--- src/rtl/alu_mc_pkg.sv ---
// alu_mc_pkg: opcode map and FSM state type shared by the alu_mc slice.
package alu_mc_pkg;
  localparam logic [3:0] OP_HLT = 4'd0;
  localparam logic [3:0] OP_SKZ = 4'd1;
  localparam logic [3:0] OP_ADD = 4'd2;
  localparam logic [3:0] OP_AND = 4'd3;
  localparam logic [3:0] OP_XOR = 4'd4;
  localparam logic [3:0] OP_LDA = 4'd5;
  localparam logic [3:0] OP_STO = 4'd6;
  localparam logic [3:0] OP_JMP = 4'd7;
  localparam logic [3:0] OP_SUB = 4'd8;
  localparam logic [3:0] OP_OR  = 4'd9;
  localparam logic [3:0] OP_SHL = 4'd10;
  localparam logic [3:0] OP_SHR = 4'd11;
  localparam logic [3:0] OP_MUL = 4'd12;
  typedef enum logic {IDLE, BUSY} state_t;
endpackage

--- src/rtl/alu_mc_mul.sv ---
// alu_mc_mul: iterative shift-add multiplier, one multiplier bit per cycle.
module alu_mc_mul #(
  parameter int WIDTH = 8
) (
  input  logic               clk,
  input  logic               reset,
  input  logic               start,
  input  logic [WIDTH-1:0]   a,
  input  logic [WIDTH-1:0]   b,
  output logic               done,
  output logic [2*WIDTH-1:0] product
);
  localparam int CW = $clog2(WIDTH) + 1;
  logic [2*WIDTH-1:0] mcand, acc;
  logic [WIDTH-1:0] mplier;
  logic [CW-1:0] cnt;
  // product is the accumulator after the current iteration, so the caller can
  // commit it on the same edge as the final step
  assign product = acc + (mplier[0] ? mcand : '0);
  assign done = cnt == CW'(1);
  always_ff @(posedge clk or posedge reset)
    if (reset) begin
      mcand  <= '0;
      mplier <= '0;
      acc    <= '0;
      cnt    <= '0;
    end else if (start) begin
      mcand  <= {{WIDTH{1'b0}}, a};
      mplier <= b;
      acc    <= '0;
      cnt    <= CW'(WIDTH);
    end else if (cnt != '0) begin
      acc    <= product;
      mcand  <= mcand << 1;
      mplier <= mplier >> 1;
      cnt    <= cnt - CW'(1);
    end
endmodule

--- src/rtl/alu_mc.sv ---
// alu_mc: handshaked accumulator ALU with single-cycle ops and iterative MUL.
module alu_mc
  import alu_mc_pkg::*;
#(
  parameter int WIDTH  = 8,
  parameter bit MUL_EN = 1
) (
  input  logic             clk,
  input  logic             reset,
  input  logic             in_valid,
  output logic             in_ready,
  input  logic [3:0]       opcode,
  input  logic [WIDTH-1:0] accum,
  input  logic [WIDTH-1:0] data,
  output logic             out_valid,
  output logic [WIDTH-1:0] alu_out,
  output logic             zero,
  output logic             carry
);
  localparam int SW = $clog2(WIDTH);
  state_t state, state_next;
  logic accept, is_mul, mul_done, cy;
  logic [2*WIDTH-1:0] product;
  logic [WIDTH-1:0] res;
  logic [SW-1:0] n;
  logic [WIDTH:0] sum, dif, shl, shr;
  assign in_ready = state == IDLE && !reset;
  assign accept = in_valid && in_ready;
  assign is_mul = MUL_EN && opcode == OP_MUL;
  assign n = data[SW-1:0];
  assign sum = {1'b0, accum} + {1'b0, data};
  assign dif = {1'b0, accum} - {1'b0, data};
  // the extra bit on each shift catches the last bit shifted out
  assign shl = {1'b0, accum} << n;
  assign shr = {accum, 1'b0} >> n;
  always_comb begin
    res = accum;
    cy = 1'b0;
    case (opcode)
      OP_ADD: {cy, res} = sum;
      OP_AND: res = accum & data;
      OP_XOR: res = accum ^ data;
      OP_LDA: res = data;
      OP_SUB: {cy, res} = dif;
      OP_OR:  res = accum | data;
      OP_SHL: {cy, res} = shl;
      OP_SHR: {res, cy} = shr;
      default: ;
    endcase
  end
  always_comb
    state_next = state == IDLE ? (accept && is_mul ? BUSY : IDLE) : (mul_done ? IDLE : BUSY);
  always_ff @(posedge clk or posedge reset)
    if (reset) state <= IDLE;
    else state <= state_next;
  always_ff @(posedge clk or posedge reset)
    if (reset) begin
      alu_out   <= '0;
      zero      <= 1'b1;
      carry     <= 1'b0;
      out_valid <= 1'b0;
    end else begin
      out_valid <= 1'b0;
      if (accept && !is_mul) begin
        alu_out   <= res;
        zero      <= res == '0;
        carry     <= cy;
        out_valid <= 1'b1;
      end else if (state == BUSY && mul_done) begin
        alu_out   <= product[WIDTH-1:0];
        zero      <= product[WIDTH-1:0] == '0;
        carry     <= |product[2*WIDTH-1:WIDTH];
        out_valid <= 1'b1;
      end
    end
  if (MUL_EN) begin : g_mul
    alu_mc_mul #(.WIDTH(WIDTH)) u_mul (
      .clk(clk),
      .reset(reset),
      .start(accept && is_mul),
      .a(accum),
      .b(data),
      .done(mul_done),
      .product(product)
    );
  end else begin : g_nomul
    assign mul_done = 1'b0;
    assign product = '0;
  end
endmodule

--- config.mk ---
export PLATFORM = asap7
export DESIGN_NAME = alu_mc
export DESIGN_NICKNAME = d
export VERILOG_FILES = /design/src/rtl/alu_mc_pkg.sv /design/src/rtl/alu_mc_mul.sv /design/src/rtl/alu_mc.sv
export SDC_FILE = /design/constraint.sdc
export NUM_CORES = 1
export LEC_CHECK = 0
export BUFFER_PORTS_ARGS = -buffer_cell BUFx2_ASAP7_75t_R
export CAP_MARGIN = 20
export CORE_AREA = 1 1 16.8 10.8
export CORNER = WC
export DETAILED_ROUTE_END_ITERATION = 10
export DIE_AREA = 0 0 17.8 11.8
export GPL_ROUTABILITY_DRIVEN = 0
export PLACE_DENSITY = 0.94
export SLEW_MARGIN = 20
export SYNTH_ARGS = -nofsm -noshare
export SYNTH_HDL_FRONTEND = slang
export SYNTH_SLANG_ARGS = --single-unit
--- constraint.sdc ---
# times in ps, capacitances in fF
create_clock -name clk -period 1770 [get_ports clk]
set_clock_uncertainty 20 [all_clocks]
set_input_delay 354 -clock clk [delete_from_list [all_inputs] [get_ports clk]]
set_output_delay 354 -clock clk [all_outputs]
set_load 3 [all_outputs]
After elaboration in Yosys (flattened, before gate mapping)

Cells that the tools add are included.

Flip-flop bits (word level): 56

$add $sub $neg: 4
Eq/ne operators: 10
Shift operators: 2
Mux-type cells: 22
Bitwise operators: 4
Reductions and logical operators: 13

Operators by type and width:

| kind                                              | number |
|---|---|
| two-way mux 16 bit                                | 5 |
| case mux 8 bit (8 select lines)                   | 1 |
| two-way mux 8 bit                                 | 4 |
| == test 4 bit (second input constant)             | 5 |
| adder 16 bit                                      | 1 |
| logical NOT 8 bit                                 | 2 |
| adder 8 x 8 -> 9 bit                              | 1 |
| two-way mux 1 bit                                 | 9 |
| << shifter 8 x 3 -> 9 bit                         | 1 |
| >> shifter 9 x 3 -> 9 bit                         | 1 |
| subtractor 8 x 8 -> 9 bit                         | 1 |
| bitwise AND 8 bit                                 | 1 |
| == test 4 x 2 -> 1 bit (second input constant)    | 2 |
| == test 4 x 3 -> 1 bit (second input constant)    | 2 |
| two-way mux 4 bit                                 | 2 |
| bitwise OR 8 bit                                  | 1 |
| OR reduction 8 bit                                | 1 |
| XOR 8 bit                                         | 1 |
| logical AND 1 bit                                 | 5 |
| == test 4 x 1 -> 1 bit (second input constant)    | 1 |
| case mux 1 bit (4 select lines)                   | 1 |
| nonzero test 2 bit                                | 2 |
| nonzero test 4 bit                                | 1 |
| subtractor 4 x 1 -> 4 bit (second input constant) | 1 |
| 2 further kinds                                   | 3 |

Logic depth before layout (Yosys ltp)

Gate-level depths: netlist (run 1).

Word-level depth: 6
Depth in mapped cells: 13

Hierarchy

From an unflattened synthesis (run 1), not the netlist that was laid out.

Cells, all modules: 790
Area total of the unflattened synthesis: 96.738 um2

Modules (own cells, without submodules):

| module     | times used | cells an instance | area an instance (um2) | seq. area each (um2) |
|---|---|---|---|---|
| alu_mc_mul | 1          | 443               | 58.072                 | 16.680 |
| alu_mc     | 1          | 347               | 38.666                 | 4.549 |

Least setup slack after synthesis (run 1)

OpenSTA, ideal clock, no wires.

Path type: input -> output
From: in reset
To: out in_ready
Arrival: 730.0 ps
Setup slack: 666.0 ps
Stages on the path: 2
Path buffers: 0
Cells stage by stage: INVx1 > AND2x2

Cells in the longest elaborated chain, start to end: 2

RTL lines:

| what                               | line         | text |
|---|---|---|
| from (decl)                        | alu_mc.sv:9  | `input logic reset,` |
| logical NOT 1 bit (no source line) | n/a          |  |
| logical AND 1 bit                  | alu_mc.sv:27 | `assign in_ready = state == IDLE && !reset;` |
| to (decl)                          | alu_mc.sv:11 | `output logic in_ready,` |

No other way between the ends.

Final worst setup path (run 1)

From: in data[0]
To: reg zero

Cells in the longest elaborated chain, start to end: 4
Elaborated cells on any way between the ends: 10
Classes of those cells: 2 x add/sub; 2 x shift; 2 x mux; 3 x bitwise; 1 x reduce/logical

RTL lines:

| what                                                    | line         | text |
|---|---|---|
| from (decl)                                             | alu_mc.sv:14 | `input logic [WIDTH-1:0] data,` |
| subtractor 8 x 8 -> 9 bit, or another cell as far along | alu_mc.sv:32 | `assign dif = {1'b0, accum} - {1'b0, data};` |
| case mux 8 bit (8 select lines) *                       | alu_mc.sv:39 | `case (opcode)` |
| logical NOT 8 bit *                                     | alu_mc.sv:66 | `zero <= res == '0;` |
| two-way mux 1 bit *                                     | alu_mc.sv:64 | `if (accept && !is_mul) begin` |
| to (signal assigned)                                    | alu_mc.sv:59 | `zero <= 1'b1;` |
| to (signal assigned)                                    | alu_mc.sv:66 |  |
| to (signal assigned)                                    | alu_mc.sv:71 | `zero <= product[WIDTH-1:0] == '0;` |
| to (decl)                                               | alu_mc.sv:17 | `output logic zero,` |

Every way passes the cells marked *; elsewhere a longest branch is shown, timed or not.
A chain may end at the register's enable or synchronous reset.

==> impl_metrics.tcl, run 1 <==
set metrics [dict create \
    status "finished, final reports clean" \
    fmax_ghz 1.06 \
    drv_cap 0 \
    syn_to_final_growth_pct 2.25 \
    cp.arrival_ps 983 \
    htree_levels 2 \
    hold-worst-slack_ps 64.8 \
    grt_max_degree 48 \
    start_util_pct 65.6 \
    required_ps 1808 \
    io_pins 35 \
    fp.dieW_microns 17.8 \
    power_switching_share_pct 45.0 \
    ys.warnings.count 1 \
    antennaDiodeCount 0 \
    nNetsFinal 879 \
    seq_area_frac_synth_pct 21.1 \
    synth_cell_types 43 \
    syn_inst 836 \
    max_slew_margin_pct 27.3 \
    clock_latency_ps 92 \
    power.internal_mw 0.180 \
    worstHoldPathType "register to register" \
    postRouteAntennaNets 0 \
    worstSetupPathType "input port to register" \
    cts_tree "built" \
    drcViolationCount 0 \
    vias 8299 \
    die_h_microns 11.8 \
    rows 36 \
    wl_microns 2370 \
    rsz0062_at_grt "no" \
    drtPass1Iterations 4 \
    worst_r2r_endpoint "carry" \
    core_area_sq_um 153 \
    dp.cells 919 \
    reg2reg_from "g_mul.u_mul.mplier[0]" \
    viasPerCell 8.95 \
    drt_iter0_drc 359 \
    async_flop_share_pct 100 \
    endpoint_kind "register" \
    dieArea_sq_um 210 \
    pwr-share-clk_pct 5.2 \
    root_buffer "BUFx4" \
    syn_area_per_cell_sq_um 0.120 \
    synth.cell_area_sq_um 101 \
    cts_buffers 5 \
    final_cell_count_no_fill 927 \
    grt_pass1_vias 6949 \
    ff_latch_area_sq_um 21.2 \
    tightestPinTransition_ps 233 \
    p_per_area_mw_per_mm2 3200 \
    final.setup.tns_ps 0 \
    critPathMaxFanout 30 \
    hpwl_microns 1810 \
    yosys_register_bits 56 \
    period_share_pct 53.4 \
    synth_ff_type "DFFASRHQNx1" \
    hold_depth 1 \
    hold_viol 0 \
    finalSetupViolCount 0 \
    multi_input_area_sq_um 70.0 \
    p_comb_share_pct 72.9 \
    drv_slew 0 \
    grt.overflow.total 0 \
    fillers 761 \
    clk_pin_slew_worst_paths_ps 49 \
    drive_gt1_share_pct 34.9 \
    port_buffers 34 \
    hold_path_end "alu_out[1]" \
    startpoint_type "input port" \
    grt.total_usage_pct 13.5 \
    cts_setup_buffers 0 \
    grt_pass1_wl_microns 3640 \
    power_switching_mw 0.148 \
    rr_worst_depth 10 \
    clock_path_buffers 2 \
    min_period_ps 945 \
    ir_drop_mv 1.79 \
    reg2reg_slack_ps 979 \
    clock-sinks 56 \
    worstHoldStart "alu_out[1]" \
    ctsHoldBuffers 0 \
    cts_resized 0 \
    p_leak_nw 949 \
    power_frac_seq_pct 21.9 \
    wl_per_cell_microns 2.56 \
]
==> worst max-delay path, cell delays in order <==
cell and delay (ps):
BUFx2 91, INVx1 103, OR3x1 73, AO222x2 72, AND4x1 30, OR4x1 67, XOR2x2 47, AO211x2 38
OR5x1 77, AOI22x1 24
==> stage by stage <==
step	util [%]	setup WS, ps	area, sq um	power, mW
2_1_floorplan	-	666	103	0.291
3_5_place_dp	66.3	745	102	0.307
5_1_grt	67.0	821	103	0.339
6_report	67.0	825	103	0.329
4_1_cts	67.0	839	103	0.325
3_3_place_gp	66.3	753	102	0.304
==> cell usage in the layout (no fill, tap or decap), types with 23 or more instances in the layout <==
master,Yosys,routed
XNOR2x2,34,34
NOR2x1,30,30
AO21x1,81,81
NAND2x1,69,69
DFFASRHQNx1,56,56
OA211x2,52,52
BUFx2,71,37
OA21x2,31,31
OR2x2,23,23
AND2x2,45,45
INVx1,64,63
OR3x1,24,24
TIEHIx1,1,56
AND3x1,42,42
==> power groups by stage <==
| stage | logic [mW] | clock network, mW | registers [mW] |
|---|---|---|---|
| after floorplan | 0.234 | 0 | 0.0572 |
| after global placement | 0.232 | 0 | 0.0716 |
| after detailed placement | 0.235 | 0 | 0.0723 |
| after CTS | 0.236 | 0.0170 | 0.0713 |
| after global routing | 0.248 | 0.0177 | 0.0731 |
| final | 0.240 | 0.0170 | 0.0719 |
==> cells in the mapped netlist (all sizes together), types with 10 or more instances <==
| library cell | instances | area [sq um] |
|---|---|---|
| XOR2 | 20 | 3.21 |
| AO221 | 15 | 2.19 |
| AND3 | 44 | 3.88 |
| DFFASRHQN | 56 | 21.2 |
| AND2 | 45 | 3.94 |
| MAJ | 19 | 2.49 |
| OAI22 | 10 | 1.46 |
| OR2 | 23 | 2.01 |
| OA21 | 31 | 3.16 |
| OR3 | 24 | 2.10 |
| OA211 | 52 | 6.07 |
| BUF | 82 | 6.20 |
| INV | 68 | 3.03 |
| OAI21 | 14 | 1.63 |
| AO21 | 81 | 7.09 |
| OR4 | 16 | 1.63 |
| AO32 | 15 | 1.75 |
| AND4 | 13 | 1.33 |
| NOR2 | 31 | 2.77 |
| XNOR2 | 36 | 5.80 |
| AOI21 | 15 | 1.75 |
| NAND2 | 69 | 6.04 |
==> how the worst max path moves through the flow <==
stage          startpoint  endpoint  slack (ps)  cells past startpoint
2_1_floorplan       reset  in_ready         666                      2
3_3_place_gp      data[0]      zero         753                     10
3_5_place_dp      data[0]      zero         745                     10
4_1_cts             reset  in_ready         839                      4
5_1_grt           data[0]      zero         821                     10
6_report          data[0]      zero         825                     10
==> per-layer routing <==
layer  share of wire (%)  vias up  track usage [%]  wire length (microns)
M3                    40      981             22.1                    951
M7                     0        -                0                      0
M1                     -     2936                -                      -
M4                    25       81             7.65                    599
M6                  0.34        0                0                      8
M5                   1.6       10             1.67                     37
M2                    33     4291             35.1                    777
==> cells by family (layout without fill, tap and decap cells) <==
group,after synthesis,in the layout,share of synthesized area (%)
AOI/OAI and AO/OA,270,270,31.8
xor gates and xnor gates,56,56,8.97
adders and majority gates,21,21,2.89
buffers and inverters,150,114,9.18
DFF,56,56,21.1
other,1,56,0.0435
and+or+nand+nor,282,282,26.0
==> cell type report <==
type                    count  share of cell area (%)
inverters                  68                    2.98
clock inverters             2                   0.411
well taps                  72                    2.04
repair buffers             38                    2.71
multi-input cells         629                    68.1
clock buffers               6                   0.695
tie cells                  56                    2.38
flip-flops and latches     56                    20.7
==> flip-flops by register name, indices dropped and copies added, names as in the netlist <==
| signal | count |
|---|---|
| g_mul.u_mul.mplier | 8 |
| alu_out | 8 |
| carry | 1 |
| g_mul.u_mul.acc | 16 |
| out_valid | 1 |
| g_mul.u_mul.cnt | 4 |
| state | 1 |
| zero | 1 |
| g_mul.u_mul.mcand | 16 |
(Power assumes the default switching activity.)
==> run 2: changes to the inputs <==
--- a/config.mk
+++ b/config.mk
@@ -7,12 +7,12 @@
 export LEC_CHECK = 0
 export BUFFER_PORTS_ARGS = -buffer_cell BUFx2_ASAP7_75t_R
 export CAP_MARGIN = 20
-export CORE_AREA = 1 1 16.8 10.8
+export CORE_AREA = 1 1 17.5 11.1
 export CORNER = WC
 export DETAILED_ROUTE_END_ITERATION = 10
-export DIE_AREA = 0 0 17.8 11.8
+export DIE_AREA = 0 0 18.5 12.1
 export GPL_ROUTABILITY_DRIVEN = 0
-export PLACE_DENSITY = 0.94
+export PLACE_DENSITY = 0.88
 export SLEW_MARGIN = 20
 export SYNTH_ARGS = -nofsm -noshare
 export SYNTH_HDL_FRONTEND = slang
==> constraint.sdc (replaced) <==
# times in ps, capacitances in fF
create_clock -name clk -period 980 [get_ports clk]
set_clock_uncertainty 20 [all_clocks]
set_input_delay 196 -clock clk [delete_from_list [all_inputs] [get_ports clk]]
set_output_delay 196 -clock clk [all_outputs]
set_load 3 [all_outputs]
==> impl_metrics.tcl, run 2 (synthesized netlist as in run 1, its figures left out) <==
set metrics [dict create \
    m2_usage_pct 33.9 \
    fillers 856 \
    grt_max_degree 47 \
    drcViolationCount 0 \
    wl_m2_microns 850 \
    worstHoldStart "alu_out[1]" \
    clock_path_buffers 2 \
    cts_buffers 5 \
    cp.arrival_ps 813 \
    top_usage_layer "M2" \
    multi_input_area_sq_um 70.0 \
    cts_setup_buffers 0 \
    drv_slew 0 \
    root_buffer "BUFx4" \
    critical_path_buf_inv_count 2 \
    max_stage_delay_ps 109 \
    cts_resized 0 \
    crit_top_cell "OR4x1" \
    tightestPinTransition_ps 246 \
    grt_pass1_wl_microns 3670 \
    p_leak_nw 952 \
    utilization_pct 62.6 \
    nNetsFinal 882 \
    rows 37 \
    ff_latch_area_sq_um 21.2 \
    reg2reg_from "g_mul.u_mul.mplier[0]" \
    wl_microns 2400 \
    drt_iter0_drc 300 \
    clk_pin_slew_worst_paths_ps 49 \
    io_pins 35 \
    hpwl_microns 1840 \
    p_total_mw 0.592 \
    period_share_pct 79.1 \
    crit_family "simple AND/OR/NAND/NOR gates" \
    fp.dieW_microns 18.5 \
    endpoint_kind "register" \
    hold_path_end "alu_out[1]" \
    p_per_area_mw_per_mm2 5750 \
    clock-sinks 56 \
    worstSetupPathType "input port to register" \
    ir_drop_mv 3.30 \
    core_area_sq_um 165 \
    finalSetupViolCount 0 \
    crit_start "data[1]" \
    worst_r2r_endpoint "carry" \
    path_cells "BUFx2, INVx1, OA211x2, AO21x1, AO221x1, OR4x1, OR4x1, OR5x1, AOI22x1" \
    drv_cap 0 \
    final_cell_count_no_fill 932 \
    layout_common_cells "AO21x1, NAND2x1, INVx1, DFFASRHQNx1, TIEHIx1" \
    min_period_ps 775 \
    startpoint_type "input port" \
    required_ps 1018 \
    reg2reg_slack_ps 277 \
    hold_viol 0 \
    syn_to_final_growth_pct 2.52 \
    biggestRegsByFlops "g_mul.u_mul.acc (16), g_mul.u_mul.mcand (16)" \
    clock_latency_ps 90 \
    grt_use_m3_pct 20.1 \
    wl_m4_microns 570 \
    final_common_cell "AO21x1" \
    max_slew_margin_pct 23.3 \
    dieArea_sq_um 224 \
    die_h_microns 12.1 \
    cts_tree "built" \
    dp.cells 924 \
    viasPerCell 9.02 \
    vias 8404 \
    htree_levels 2 \
    drtPass1Iterations 5 \
    ctsHoldBuffers 0 \
    fin_ws_ps 205 \
    status "finished, final reports clean" \
    fmax_ghz 1.29 \
    crit_slowest_cell "INVx1" \
    antennaDiodeCount 0 \
    rsz0062_at_grt "no" \
    worstHoldPathType "register to register" \
    hold_depth 1 \
    grt.overflow.total 0 \
    m3WireLength_microns 941 \
    grt_use_m4_pct 7.48 \
    rr_worst_depth 10 \
    postRouteAntennaNets 0 \
    pre_cts_slack_ps 125 \
    grt.total_usage_pct 12.7 \
    port_buffers 34 \
    drive_gt1_share_pct 35.1 \
    final.setup.tns_ps 0 \
    grt_pass1_vias 6973 \
    start_util_pct 61.1 \
    wl_per_cell_microns 2.58 \
    critPathMaxFanout 26 \
]
==> run 2: layout make-up <==
type                    count  share of cell area [%]
multi-input cells         629                    67.9
well taps                  74                    2.09
inverters                  68                    2.97
flip-flops and latches     56                    20.6
clock buffers               7                   0.764
repair buffers             41                    2.94
clock inverters             1                   0.311
tie cells                  56                    2.38
==> run 2: through the flow <==
stage	hold WS [ps]	cell area, sq um
4_1_cts	67.3	103
5_1_grt	69.5	103
6_report	65.6	103
2_1_floorplan	60.0	103
3_3_place_gp	64.0	102
3_5_place_dp	68.1	102
==> run 2: worst max-delay path by stage <==
stage / end / slack (ps) / depth (start not counted)
after floorplan: zero / 50 / 8
after global placement: zero / 132 / 9
after detailed placement: zero / 125 / 9
after CTS: zero / 223 / 9
after global routing: zero / 196 / 9
final: zero / 205 / 9
==> run 2: report_power, final <==
part,internal [mW],switching [mW],leakage (nW)
Clock,0.0121,0.0179,15.3
Sequential,0.0876,0.0417,137
Combinational,0.226,0.206,800
==> run 2: per-layer routing <==
metal,part of all wire [%],up-vias
M7,0,-
M6,0.37,0
M5,1.2,14
M4,24,66
M3,39,969
M2,35,4414
M1,-,2941
==> run 3: changes to the inputs <==
--- a/config.mk
+++ b/config.mk
@@ -7,12 +7,12 @@
 export LEC_CHECK = 0
 export BUFFER_PORTS_ARGS = -buffer_cell BUFx2_ASAP7_75t_R
 export CAP_MARGIN = 20
-export CORE_AREA = 1 1 17.5 11.1
+export CORE_AREA = 1 1 18.3 11.6
 export CORNER = WC
 export DETAILED_ROUTE_END_ITERATION = 10
-export DIE_AREA = 0 0 18.5 12.1
+export DIE_AREA = 0 0 19.3 12.6
 export GPL_ROUTABILITY_DRIVEN = 0
-export PLACE_DENSITY = 0.88
+export PLACE_DENSITY = 0.85
 export SLEW_MARGIN = 20
 export SYNTH_ARGS = -nofsm -noshare
 export SYNTH_HDL_FRONTEND = slang
==> constraint.sdc (replaced) <==
# times in ps, capacitances in fF
create_clock -name clk -period 630 [get_ports clk]
set_clock_uncertainty 20 [all_clocks]
set_input_delay 126 -clock clk [delete_from_list [all_inputs] [get_ports clk]]
set_output_delay 126 -clock clk [all_outputs]
set_load 3 [all_outputs]
==> impl_metrics.tcl, run 3 (synthesized netlist as in run 1, its figures left out) <==
set metrics [dict create \
    worst_r2r_endpoint "carry" \
    dieArea_sq_um 243 \
    cts_resized 0 \
    p_leak_nw 1140 \
    placed_area_sq_um 113 \
    hpwl_microns 2130 \
    postRouteAntennaNets 0 \
    final_cell_count_no_fill 1068 \
    clock_path_buffers 2 \
    hold_viol 0 \
    cts_buffers 5 \
    drt_iter0_drc 333 \
    tightestPinTransition_ps 221 \
    startpoint_type "register" \
    worstSetupPathType "register to register" \
    crit_slowest_cell "DFFASRHQNx1" \
    fmax_ghz 1.61 \
    drive_gt1_share_pct 43.9 \
    drtPass1Iterations 6 \
    required_ps 668 \
    reg2reg_slack_ps 8 \
    status "finished, final reports clean" \
    grt.overflow.total 0 \
    rsz0062_at_grt "yes" \
    layout_common_cells "BUFx2, AO21x1, NAND2x1, INVx1" \
    drcViolationCount 0 \
    syn_to_final_growth_pct 13.5 \
    ir_drop_mv 3.51 \
    cts_setup_buffers 0 \
    htree_levels 2 \
    worstHoldStart "data[5]" \
    port_buffers 34 \
    clock-sinks 56 \
    viasPerCell 8.39 \
    cts_tree "built" \
    reg2reg_from "g_mul.u_mul.mplier[0]" \
    max_stage_delay_ps 94 \
    clock_latency_ps 91 \
    hold-worst-slack_ps 59.3 \
    max_slew_margin_pct 31.0 \
    biggestRegsByFlops "g_mul.u_mul.acc (16), g_mul.u_mul.mcand (16)" \
    ctsHoldBuffers 0 \
    period_share_pct 98.7 \
    worstHoldPathType "input port to register" \
    fillers 917 \
    critPathMaxFanout 16 \
    grt.total_usage_pct 12.9 \
    start_util_pct 56.9 \
    min_period_ps 622 \
    final.setup.tns_ps 0 \
    endpoint_kind "register" \
    drv_cap 0 \
    rr_worst_depth 10 \
    hold_path_end "g_mul.u_mul.mplier[5]" \
    grt_max_degree 58 \
    grt_pass1_vias 7565 \
    rows 38 \
    dp.cells 1061 \
    die_h_microns 12.6 \
    stdcell_area_sq_um 114 \
    drv_slew 0 \
    finalSetupViolCount 0 \
    wl_per_cell_microns 2.48 \
    nNetsFinal 1017 \
    clk_pin_slew_worst_paths_ps 46 \
    cp.arrival_ps 660 \
    vias 8963 \
    crit_start "g_mul.u_mul.mplier[0]" \
    final_common_cell "BUFx2" \
    pre_cts_slack_ps -60.3 \
    io_pins 35 \
    antennaDiodeCount 0 \
    fp.dieW_microns 19.3 \
    root_buffer "BUFx4" \
    core_area_sq_um 177 \
    fin_ws_ps 8.38 \
    hold_depth 2 \
    grt_pass1_wl_microns 4020 \
    p_per_area_mw_per_mm2 8570 \
    path_cells "BUFx6f, INVx1, OA21x2, OA31x2, OR4x1, AO21x1, AND3x1, OA211x2, AND5x1, OAI22x1" \
    wl_microns 2650 \
]
-- run 3: cell count changes in the layout (fill, tap and decap cells not counted), sizes merged --
cell	previous run	this run
BUF	48	182
INV	68	69
CKINVDC	1	0
-- run 3: area by class of cell --
type	instances	area [sq um]	share of cell area [%]
tap	76	2.22	1.94
inverter	68	3.06	2.68
multi-input combinational	629	70.1	61.4
sequential	56	21.2	18.6
clock buffer	6	0.714	0.626
timing repair buffer	176	14.3	12.5
tie	56	2.45	2.15
clock inverter	1	0.0875	0.0767
-- run 3: how the worst max path moves through the flow --
stage / end / cells past startpoint
after floorplan: zero / 13
after global placement: zero / 11
after detailed placement: zero / 11
after CTS: carry / 11
after global routing: carry / 10
final: carry / 10
-- run 3: routing by layer --
layer / vias up / part of all wire [%] / wire, microns / global-route usage, %
M4: 47 / 25 / 667 / 8.47
M1: 3211 / - / - / -
M2: 4648 / 35 / 926 / 35.1
M6: 0 / 0.34 / 9 / 0
M3: 1047 / 38 / 1020 / 19.8
M7: - / 0 / 0 / 0
M5: 10 / 0.94 / 25 / 1.10
-- run 3: critical path: cells and delay by family (launching register included) --
family	cells	cell delay (ps)
AND/OR/NAND/NOR	3	157
AO/OA/AOI/OAI	5	221
flip-flops	1	94
buffers and inverters	2	98
-- run 3: where the power goes --
part	switching [mW]	total (mW)	leakage, nW	internal, mW
registers	0.0504	0.187	137	0.136
logic	0.355	0.748	992	0.392
clock network	0.0267	0.0440	13.9	0.0172
-- run 3: through the flow --
| step | power, mW | util (%) |
|---|---|---|
| 2_1_floorplan | 0.816 | - |
| 3_3_place_gp | 0.911 | 64.1 |
| 3_5_place_dp | 0.924 | 64.1 |
| 4_1_cts | 0.967 | 64.6 |
| 5_1_grt | 1.01 | 64.6 |
| 6_report | 0.978 | 64.6 |
